## config.mk

```make
export PLATFORM = asap7
export DESIGN_NAME = dmem_arbiter_flat
export DESIGN_NICKNAME = d
export VERILOG_FILES = /design/src/rtl/dmem_arbiter_if.sv /design/src/rtl/dmem_arbiter.sv /design/src/flat_wrapper.sv
export SDC_FILE = /design/constraint.sdc
export NUM_CORES = 1
export LEC_CHECK = 0
export ABC_AREA = 1
export BUFFER_PORTS_ARGS = -buffer_cell BUFx2_ASAP7_75t_R
export CAP_MARGIN = 20
export CORE_MARGIN = 1
export CORE_UTILIZATION = 30
export CORNER = BC
export DETAILED_ROUTE_END_ITERATION = 10
export GPL_TIMING_DRIVEN = 0
export PLACE_DENSITY = 0.6
export SYNTH_ARGS = -nofsm -noshare
export SYNTH_HDL_FRONTEND = slang
export SYNTH_SLANG_ARGS = --single-unit
```

## constraint.sdc

```tcl
# times in ps, capacitances in fF
create_clock -name clk -period 280 [get_ports clk]
set_input_delay 42 -clock clk [delete_from_list [all_inputs] [get_ports clk]]
set_output_delay 42 -clock clk [all_outputs]
set_load 5 [all_outputs]
```

## src/rtl/dmem_arbiter_if.sv

```systemverilog
// Bundle of the two requester ports, the data-memory bus and the busy flag
// for dmem_arbiter; slave is the arbiter side, master is the environment side.
interface dmem_arbiter_if #(
    parameter int ADDR_W = 32,
    parameter int DATA_W = 32
);
    logic              p0_req;
    logic              p0_we;
    logic [ADDR_W-1:0] p0_addr;
    logic [DATA_W-1:0] p0_wdata;
    logic              p0_ack;
    logic [DATA_W-1:0] p0_rdata;
    logic              p0_err;

    logic              p1_req;
    logic              p1_we;
    logic [ADDR_W-1:0] p1_addr;
    logic [DATA_W-1:0] p1_wdata;
    logic              p1_ack;
    logic [DATA_W-1:0] p1_rdata;
    logic              p1_err;

    logic [ADDR_W-1:0] mem_addr;
    logic [DATA_W-1:0] mem_write_data;
    logic [DATA_W-1:0] mem_read_data;
    logic              mem_read;
    logic              mem_write;

    logic              busy;

    modport slave (
        input  p0_req, p0_we, p0_addr, p0_wdata,
        input  p1_req, p1_we, p1_addr, p1_wdata,
        input  mem_read_data,
        output p0_ack, p0_rdata, p0_err,
        output p1_ack, p1_rdata, p1_err,
        output mem_addr, mem_write_data, mem_read, mem_write,
        output busy
    );

    modport master (
        output p0_req, p0_we, p0_addr, p0_wdata,
        output p1_req, p1_we, p1_addr, p1_wdata,
        output mem_read_data,
        input  p0_ack, p0_rdata, p0_err,
        input  p1_ack, p1_rdata, p1_err,
        input  mem_addr, mem_write_data, mem_read, mem_write,
        input  busy
    );
endinterface

```

## src/rtl/dmem_arbiter.sv

```systemverilog
// Round-robin two-port arbiter/sequencer in front of a single-port data memory.
// One granted access takes IDLE -> ACCESS -> DONE; out-of-range addresses never reach memory.
module dmem_arbiter #(
    parameter int ADDR_W = 32,
    parameter int DATA_W = 32,
    parameter int DEPTH  = 256
) (
    input  logic           clk,
    input  logic           reset,
    dmem_arbiter_if.slave  bus
);
    typedef enum logic [1:0] {
        S_IDLE   = 2'd0,
        S_ACCESS = 2'd1,
        S_DONE   = 2'd2
    } state_t;

    localparam logic [ADDR_W-1:0] DEPTH_LIM = ADDR_W'(DEPTH);

    state_t            r_state;
    logic              r_last_grant;
    logic              r_port;
    logic              r_we;
    logic              r_oor;
    logic [ADDR_W-1:0] r_mem_addr;
    logic [DATA_W-1:0] r_mem_wdata;
    logic              r_mem_read;
    logic              r_mem_write;
    logic              r_busy;
    logic              r_p0_ack;
    logic              r_p0_err;
    logic [DATA_W-1:0] r_p0_rdata;
    logic              r_p1_ack;
    logic              r_p1_err;
    logic [DATA_W-1:0] r_p1_rdata;

    logic              w_any_req;
    logic              w_winner;
    logic              w_sel_we;
    logic [ADDR_W-1:0] w_sel_addr;
    logic [DATA_W-1:0] w_sel_wdata;
    logic              w_sel_in_range;

    assign w_any_req = bus.p0_req | bus.p1_req;

    // On a tie the port that did not win last time is served.
    always_comb begin
        w_winner = 1'b0;
        if (bus.p0_req && bus.p1_req) begin
            w_winner = ~r_last_grant;
        end else if (bus.p1_req) begin
            w_winner = 1'b1;
        end
    end

    assign w_sel_we       = w_winner ? bus.p1_we    : bus.p0_we;
    assign w_sel_addr     = w_winner ? bus.p1_addr  : bus.p0_addr;
    assign w_sel_wdata    = w_winner ? bus.p1_wdata : bus.p0_wdata;
    assign w_sel_in_range = (w_sel_addr < DEPTH_LIM);

    // NOTE: every output is a flop, so the memory strobes are loaded on the
    // IDLE->ACCESS edge to be high for exactly the ACCESS cycle; all state uses <=.
    always_ff @(posedge clk) begin
        if (reset) begin
            r_state      <= S_IDLE;
            r_last_grant <= 1'b1;
            r_port       <= 1'b0;
            r_we         <= 1'b0;
            r_oor        <= 1'b0;
            r_mem_addr   <= '0;
            r_mem_wdata  <= '0;
            r_mem_read   <= 1'b0;
            r_mem_write  <= 1'b0;
            r_busy       <= 1'b0;
            r_p0_ack     <= 1'b0;
            r_p0_err     <= 1'b0;
            r_p0_rdata   <= '0;
            r_p1_ack     <= 1'b0;
            r_p1_err     <= 1'b0;
            r_p1_rdata   <= '0;
        end else begin
            case (r_state)
                S_IDLE: begin
                    if (w_any_req) begin
                        r_port       <= w_winner;
                        r_last_grant <= w_winner;
                        r_we         <= w_sel_we;
                        r_oor        <= ~w_sel_in_range;
                        r_busy       <= 1'b1;
                        r_state      <= S_ACCESS;
                        // Out-of-range requests leave the memory bus untouched.
                        if (w_sel_in_range) begin
                            r_mem_addr  <= w_sel_addr;
                            r_mem_wdata <= w_sel_wdata;
                            r_mem_write <= w_sel_we;
                            r_mem_read  <= ~w_sel_we;
                        end
                    end
                end

                S_ACCESS: begin
                    r_mem_read  <= 1'b0;
                    r_mem_write <= 1'b0;
                    if (r_port == 1'b0) begin
                        r_p0_ack <= 1'b1;
                        r_p0_err <= r_oor;
                        if (r_oor) begin
                            r_p0_rdata <= '0;
                        end else if (!r_we) begin
                            r_p0_rdata <= bus.mem_read_data;
                        end
                    end else begin
                        r_p1_ack <= 1'b1;
                        r_p1_err <= r_oor;
                        if (r_oor) begin
                            r_p1_rdata <= '0;
                        end else if (!r_we) begin
                            r_p1_rdata <= bus.mem_read_data;
                        end
                    end
                    r_state <= S_DONE;
                end

                S_DONE: begin
                    r_p0_ack <= 1'b0;
                    r_p0_err <= 1'b0;
                    r_p1_ack <= 1'b0;
                    r_p1_err <= 1'b0;
                    r_busy   <= 1'b0;
                    r_state  <= S_IDLE;
                end

                default: begin
                    r_mem_read  <= 1'b0;
                    r_mem_write <= 1'b0;
                    r_p0_ack    <= 1'b0;
                    r_p0_err    <= 1'b0;
                    r_p1_ack    <= 1'b0;
                    r_p1_err    <= 1'b0;
                    r_busy      <= 1'b0;
                    r_state     <= S_IDLE;
                end
            endcase
        end
    end

    assign bus.p0_ack         = r_p0_ack;
    assign bus.p0_err         = r_p0_err;
    assign bus.p0_rdata       = r_p0_rdata;
    assign bus.p1_ack         = r_p1_ack;
    assign bus.p1_err         = r_p1_err;
    assign bus.p1_rdata       = r_p1_rdata;
    assign bus.mem_addr       = r_mem_addr;
    assign bus.mem_write_data = r_mem_wdata;
    assign bus.mem_read       = r_mem_read;
    assign bus.mem_write      = r_mem_write;
    assign bus.busy           = r_busy;

endmodule
```

## src/flat_wrapper.sv

```systemverilog
// flat-port wrapper written by rule: the top's interface ports become plain ports
module dmem_arbiter_flat 
#(
    parameter int ADDR_W = 32,
    parameter int DATA_W = 32,
    parameter int DEPTH  = 256
)
  (clk, reset, bus_p0_req, bus_p0_we, bus_p0_addr, bus_p0_wdata, bus_p1_req, bus_p1_we, bus_p1_addr, bus_p1_wdata, bus_mem_read_data, bus_p0_ack, bus_p0_rdata, bus_p0_err, bus_p1_ack, bus_p1_rdata, bus_p1_err, bus_mem_addr, bus_mem_write_data, bus_mem_read, bus_mem_write, bus_busy);
  dmem_arbiter_if #(.ADDR_W(ADDR_W), .DATA_W(DATA_W)) bus_i ();
  input  logic clk;
  input  logic reset;
  input wire logic [$bits(bus_i.p0_req)-1:0] bus_p0_req;
  input wire logic [$bits(bus_i.p0_we)-1:0] bus_p0_we;
  input wire logic [$bits(bus_i.p0_addr)-1:0] bus_p0_addr;
  input wire logic [$bits(bus_i.p0_wdata)-1:0] bus_p0_wdata;
  input wire logic [$bits(bus_i.p1_req)-1:0] bus_p1_req;
  input wire logic [$bits(bus_i.p1_we)-1:0] bus_p1_we;
  input wire logic [$bits(bus_i.p1_addr)-1:0] bus_p1_addr;
  input wire logic [$bits(bus_i.p1_wdata)-1:0] bus_p1_wdata;
  input wire logic [$bits(bus_i.mem_read_data)-1:0] bus_mem_read_data;
  output wire logic [$bits(bus_i.p0_ack)-1:0] bus_p0_ack;
  output wire logic [$bits(bus_i.p0_rdata)-1:0] bus_p0_rdata;
  output wire logic [$bits(bus_i.p0_err)-1:0] bus_p0_err;
  output wire logic [$bits(bus_i.p1_ack)-1:0] bus_p1_ack;
  output wire logic [$bits(bus_i.p1_rdata)-1:0] bus_p1_rdata;
  output wire logic [$bits(bus_i.p1_err)-1:0] bus_p1_err;
  output wire logic [$bits(bus_i.mem_addr)-1:0] bus_mem_addr;
  output wire logic [$bits(bus_i.mem_write_data)-1:0] bus_mem_write_data;
  output wire logic [$bits(bus_i.mem_read)-1:0] bus_mem_read;
  output wire logic [$bits(bus_i.mem_write)-1:0] bus_mem_write;
  output wire logic [$bits(bus_i.busy)-1:0] bus_busy;
  assign bus_i.p0_req = bus_p0_req;
  assign bus_i.p0_we = bus_p0_we;
  assign bus_i.p0_addr = bus_p0_addr;
  assign bus_i.p0_wdata = bus_p0_wdata;
  assign bus_i.p1_req = bus_p1_req;
  assign bus_i.p1_we = bus_p1_we;
  assign bus_i.p1_addr = bus_p1_addr;
  assign bus_i.p1_wdata = bus_p1_wdata;
  assign bus_i.mem_read_data = bus_mem_read_data;
  assign bus_p0_ack = bus_i.p0_ack;
  assign bus_p0_rdata = bus_i.p0_rdata;
  assign bus_p0_err = bus_i.p0_err;
  assign bus_p1_ack = bus_i.p1_ack;
  assign bus_p1_rdata = bus_i.p1_rdata;
  assign bus_p1_err = bus_i.p1_err;
  assign bus_mem_addr = bus_i.mem_addr;
  assign bus_mem_write_data = bus_i.mem_write_data;
  assign bus_mem_read = bus_i.mem_read;
  assign bus_mem_write = bus_i.mem_write;
  assign bus_busy = bus_i.busy;
  dmem_arbiter #(.ADDR_W(ADDR_W), .DATA_W(DATA_W), .DEPTH(DEPTH)) u_core (.clk(clk), .reset(reset), .bus(bus_i));
endmodule
```

==> reports/metrics.csv, run 1 <==
metric,value,unit
syn_nets,1100,
fin_area,146.2,µm²
fin_ws,19.26,ps
gr-usage-all-layers,7.677,%
ios,301,
ys.flop_type,DFFHQNx1,
synth_common_cells,"195 x INVx1, 141 x DFFHQNx1, 112 x AO21x1",
cts_hold_buf,0,
max-cap-violations,0,
ff2ff_path_depth,11,
start_kind,register,
portBuffers,299,
rsz0062_at_grt,false,
arrival,311,ps
min_delay_path_depth,4,
dp_hpwl,2389,µm
grt_pass1_wl,4411,µm
core,379.0,µm²
synth_area_per_cell,0.1225,µm²
timing.fmax,3835,MHz
gp_congestion,0.5512,
cp_max_fo,10,
status,completed,
placed_area,140.4,µm²
ys_seq_elements,141,
netlist_instances,934,
cts_buffer_depth,2,
synthArstFlopShare,0,%
grt.overflow.total,0,
ys_types,25,
netlist_top_cells_area,"DFFHQNx1 36%, AO21x1 8.6%, NAND2x1 8.4%",
ant_nets,0,
grt_max_degree,17,
placementRows,72,
period_needed,260.7,ps
r2r_slack,19,ps
dp_slack,-10.64,ps
cts_tree,done,
r2r_end,u_core.bus.mem_addr[15],
crit_path_end_kind,register,
drive_gt1_share,43.12,%
hold_end,u_core.bus.mem_write_data[9],
insertion_delay,64,ps
remaining_drc_errors,0,
clkTransAtPathRegs,14,ps
ir_drop,4.912,mV
grt_pass1_vias,8246,
hp-class,primary input to register,
slew_violations,0,
syn_area,114.4,µm²
die_area,463.5,µm²
vias,8783,
worstMarginPinSlew,90.57,ps
period_share,93.12,%
avgViaCountPerCell,6.207,
wl,2922,µm
drtIter0Drc,69,
initial_core_util,30.19,%
synth.most_common_cell,INVx1,
hold_violations,0,
diodes,0,
htree_levels,4,
yosysWarningCount,1,
finalSetupViolations,0,
dieHeight,21.53,µm
holdCritStartpoint,bus_p1_wdata[9],
relSlewSlack,71.70,%
fin_worst_skew,4.718,ps
path_class,register to register,
die_w,21.53,µm
clock_sinks,141,
seq_area_frac_synth,35.93,%
drt-wirelength-per-cell,2.065,µm
area_growth,27.77,%
ctsRootBufferMaster,BUFx4,
required,331,ps
p_leak,0.09265,µW
fin_nets,1424,
powerDensity,14020,mW/mm²
synth_top_area_share,35.93,%
numCtsBuffers,17,
r2r_start,u_core.r_last_grant,
yosysTopAreaCell,DFFHQNx1,
drtPass1Iterations,3,
worst max-delay path by stage:
stage                         from                      end  slack (ps)  cells after the start
5_1_grt        u_core.r_last_grant  u_core.bus.mem_addr[23]           3                     11
2_1_floorplan           bus_p0_req  u_core.bus.mem_addr[11]          33                     12
3_5_place_dp            bus_p0_req  u_core.bus.mem_addr[30]         -11                     13
4_1_cts        u_core.r_last_grant  u_core.bus.mem_addr[15]           7                     12
3_3_place_gp            bus_p0_req  u_core.bus.mem_addr[30]         -11                     13
6_report       u_core.r_last_grant  u_core.bus.mem_addr[15]          19                     11
cell usage in the layout, fill, tap and decap left out, types with 6 or more instances in the layout:
| cell type | count |
|---|---|
| BUFx10 | 16 |
| AND3x1 | 6 |
| NOR3x2 | 20 |
| AOI21x1 | 48 |
| DFFHQNx1 | 141 |
| BUFx3 | 11 |
| INVx1 | 195 |
| OAI21x1 | 43 |
| AO21x1 | 112 |
| AND2x2 | 52 |
| OA211x2 | 65 |
| BUFx4f | 6 |
| NOR2x1 | 16 |
| NOR3x1 | 7 |
| NAND3x1 | 41 |
| BUFx2 | 353 |
| NAND2x1 | 110 |
worst max-delay path, stage by stage, from the launching register on:
cell and delay [ps]:
DFFHQNx1 41, INVx1 13, AOI21x1 12, BUFx2 28
NAND2x1 19, AOI22x1 11, NAND2x1 17, NOR2x1 17
NAND3x2 22, NOR2x2 22, BUFx12f 24, NOR3x2 9
metrics by stage:
step	cells	hold WS [ps]	TNS, ps	utilization [%]	total power (µW)
after detailed placement	1377	40.29	-210.6	37.05	1285
final	1415	11.36	0	38.58	2050
after CTS	1409	6.138	0	38.43	2067
after global placement	1377	40.26	-188.1	37.05	1284
after floorplan	934	39.15	0	-	1163
after global routing	1415	6.444	0	38.58	2111
cell families (layout without fill, tap and decap cells):
kind of cell	after synthesis	after routing	synth area share (%)
buffers and inverters	263	600	12.44
AND/OR/NAND/NOR	256	256	26.48
flip-flops	141	141	35.93
AO/OA/AOI/OAI	274	274	25.15
sequential cells by signal, indices dropped and copies added, names as in the netlist:
signal	flops
u_core.bus.busy	1
u_core.bus.mem_addr	32
u_core.bus.mem_read	1
u_core.bus.mem_write	1
u_core.bus.mem_write_data	32
u_core.bus.p0_ack	1
u_core.bus.p0_err	1
u_core.bus.p0_rdata	32
u_core.bus.p1_ack	1
u_core.bus.p1_err	1
u_core.bus.p1_rdata	32
u_core.r_last_grant	1
u_core.r_oor	1
u_core.r_port	1
u_core.r_state	2
u_core.r_we	1
power breakdown:
group	internal (µW)	switching, µW	leakage, µW
sequential	805	10.3	0.0231
combinational	183	261	0.0647
clock	450	339	0.00478
cell type report:
cell class,count,area [µm²]
tap,144,4.199
sequential,141,41.12
clock inverter,10,0.9331
inverter,196,8.588
timing repair buffer,305,22.32
fill,1925,232.8
buffer,67,5.657
clock buffer,22,4.301
multi-input combinational,530,59.08
per-layer routing:
layer / wire length [µm] / track usage (%)
M2: 1169 / 16.96
M3: 1244 / 13.98
M4: 394 / 4.607
M5: 114 / 2.340
M6: 0 / 0
M7: 0 / 0
timing repair:
action,4_1_cts,5_1_grt
endpoints found under the setup margin,0,21
gates resized for setup,0,1
setup buffers,0,6
hold endpoints to repair,0,0
Note: power is estimated with default switching activity, not from simulation.
==> run 2: changes to the inputs <==
--- a/config.mk
+++ b/config.mk
@@ -9,11 +9,12 @@
 export BUFFER_PORTS_ARGS = -buffer_cell BUFx2_ASAP7_75t_R
 export CAP_MARGIN = 20
 export CORE_MARGIN = 1
-export CORE_UTILIZATION = 30
+export CORE_UTILIZATION = 25
 export CORNER = BC
+export CTS_CLUSTER_SIZE = 12
 export DETAILED_ROUTE_END_ITERATION = 10
 export GPL_TIMING_DRIVEN = 0
-export PLACE_DENSITY = 0.6
+export PLACE_DENSITY = 0.54
 export SYNTH_ARGS = -nofsm -noshare
 export SYNTH_HDL_FRONTEND = slang
 export SYNTH_SLANG_ARGS = --single-unit
==> run 2 against run 1 <==
  * Core utilization decreased by 5.4 points
  * Clock power increased by 41%
  * Register-to-register slack got worse by 9 ps
  * Critical endpoint is now u_core.bus.mem_addr[22]
  * Largest cell class unchanged
  * Largest power group is now the clock network
==> reports/metrics.csv, run 2 (synthesis gave the netlist of run 1 again) <==
metric,value,unit,change
status,completed,,
required,327,ps,-3 ps
fin_ws,10.75,ps,-8.505 ps
ant_nets,0,,unchanged
htree_levels,4,,unchanged
core,449.2,µm²,+19%
vias,8650,,-1.5%
drive_gt1_share,43.03,%,-0.090 points
hold_violations,0,,unchanged
path_class,register to register,,
r2r_start,u_core.r_last_grant,,
max-cap-violations,0,,unchanged
relSlewSlack,71.01,%,-0.69 points
powerDensity,15870,mW/mm²,+13%
area_growth,30.38,%,
diodes,0,,unchanged
cp_max_fo,10,,unchanged
grt_max_degree,17,,unchanged
placed_area,140.8,µm²,+0.25%
grt_pass1_vias,8222,,-0.29%
whs,14.41,ps,+3.041 ps
min_delay_path_depth,4,,unchanged
mostFrequentLayoutCells,"353 x BUFx2, 195 x INVx1, 141 x DFFHQNx1",,
hp-class,primary input to register,,
period_needed,269.2,ps,+8.505 ps
p_leak,0.09521,µW,+2.8%
cts_buffer_depth,2,,unchanged
clkTransAtPathRegs,13,ps,-2 ps
timing.fmax,3714,MHz,-3.2%
ctsRootBufferMaster,BUFx8,,
arrival,317,ps,+5 ps
crit_path_end_kind,register,,
startpoint,u_core.r_last_grant,,
cts_tree,done,,
avgViaCountPerCell,6.070,,-2.2%
insertion_delay,61,ps,-3 ps
finish.utilization,33.21,%,-5.4 points
r2r_slack,11,ps,-9 ps
drt-wirelength-per-cell,2.171,µm,+5.1%
drtPass1Iterations,4,,+1
die_w,23.39,µm,+8.7%
ir_drop,8.745,mV,+78%
start_kind,register,,
slew_violations,0,,unchanged
placementRows,78,,+8.3%
dieHeight,23.39,µm,+8.7%
holdCritStartpoint,bus_p1_wdata[4],,
rsz0062_at_grt,false,,
ff2ff_path_depth,11,,unchanged
period_share,96.16,%,+3.0 points
dp_slack,-12.11,ps,-1.471 ps
drtIter0Drc,134,,+94%
fin_nets,1422,,-0.14%
grt.overflow.total,0,,unchanged
final_common_cell,BUFx2,,
fin_area,149.2,µm²,+2.0%
die_area,547.2,µm²,+18%
finalSetupViolations,0,,unchanged
finalPower,2367,µW,+15%
remaining_drc_errors,0,,unchanged
dp_hpwl,2566,µm,+7.4%
wl,3094,µm,+5.9%
portBuffers,299,,unchanged
ios,301,,unchanged
nFillCells,2212,,+15%
gp_congestion,0.5457,,-1.0%
numCtsBuffers,17,,unchanged
worstMarginPinSlew,92.77,ps,+2.195 ps
gr-usage-all-layers,6.856,%,-0.82 points
initial_core_util,25.47,%,-4.7 points
clock_sinks,141,,unchanged
grt_pass1_wl,4688,µm,+6.3%
fin_worst_skew,5.050,ps,+0.3323 ps
run 2: changes by cell type in the layout (fill, tap and decap cells not counted), sizes merged:
cell | before | now
BUF | 394 | 389
CKINVDC | 0 | 2
INV | 206 | 207
run 2: path summary, 6_finish.rpt:
kind,endpoint
worst max-delay path,u_core.bus.mem_addr[22]
worst min-delay path,u_core.bus.mem_write_data[4]
worst max register to register,u_core.bus.mem_addr[22]
worst min register to register,u_core.bus.mem_addr[10]
run 2: per-layer routing:
layer  GRT usage, %  vias to the layer above  wire (µm)
M5            2.194                        0        127
M1                -                     3591          -
M3            12.56                      490       1354
M2            15.22                     4422       1262
M6                0                        0          0
M4            3.816                      147        348
M7                0                        -          0
run 2: layout make-up:
type / count / area, µm² / share of cell area [%]
Multi-Input combinational cell: 530 / 59.08 / 39.60
Timing Repair Buffer: 303 / 22.15 / 14.85
Inverter: 196 / 8.588 / 5.756
Tap cell: 156 / 4.549 / 3.049
Clock inverter: 13 / 1.866 / 1.251
Sequential cell: 141 / 41.12 / 27.56
Buffer: 67 / 5.657 / 3.792
Clock buffer: 19 / 6.182 / 4.144
run 2: power breakdown:
group / leakage [µW] / switching [µW] / total (µW) / internal (µW)
Combinational: 0.0646 / 263 / 444 / 181
Clock: 0.00747 / 427 / 1110 / 680
Sequential: 0.0231 / 10.3 / 817 / 806
run 2: repair_timing:
| action | in CTS | in global routing |
|---|---|---|
| setup buffers | 0 | 4 |
| setup endpoints to repair | 0 | 20 |
| resized for setup | 0 | 1 |
| hold buffers | 0 | 0 |
run 2: critical path, cell delays in order (launching register included):
cell and delay [ps]:
DFFHQNx1 41, OAI21x1 34, BUFx6f 26, NAND2x1 9, NAND2x1 19, AOI21x1 11
NAND2x1 12, NOR2x1 14, NAND3x2 20, NOR2x2 22, BUFx12f 25, NOR3x2 9
run 2: through the flow:
stage,std cells,TNS (ps)
floorplan,934,0
global placement,1389,-321.3
detailed placement,1389,-350.3
CTS,1421,0
global route,1425,0
finish,1425,0
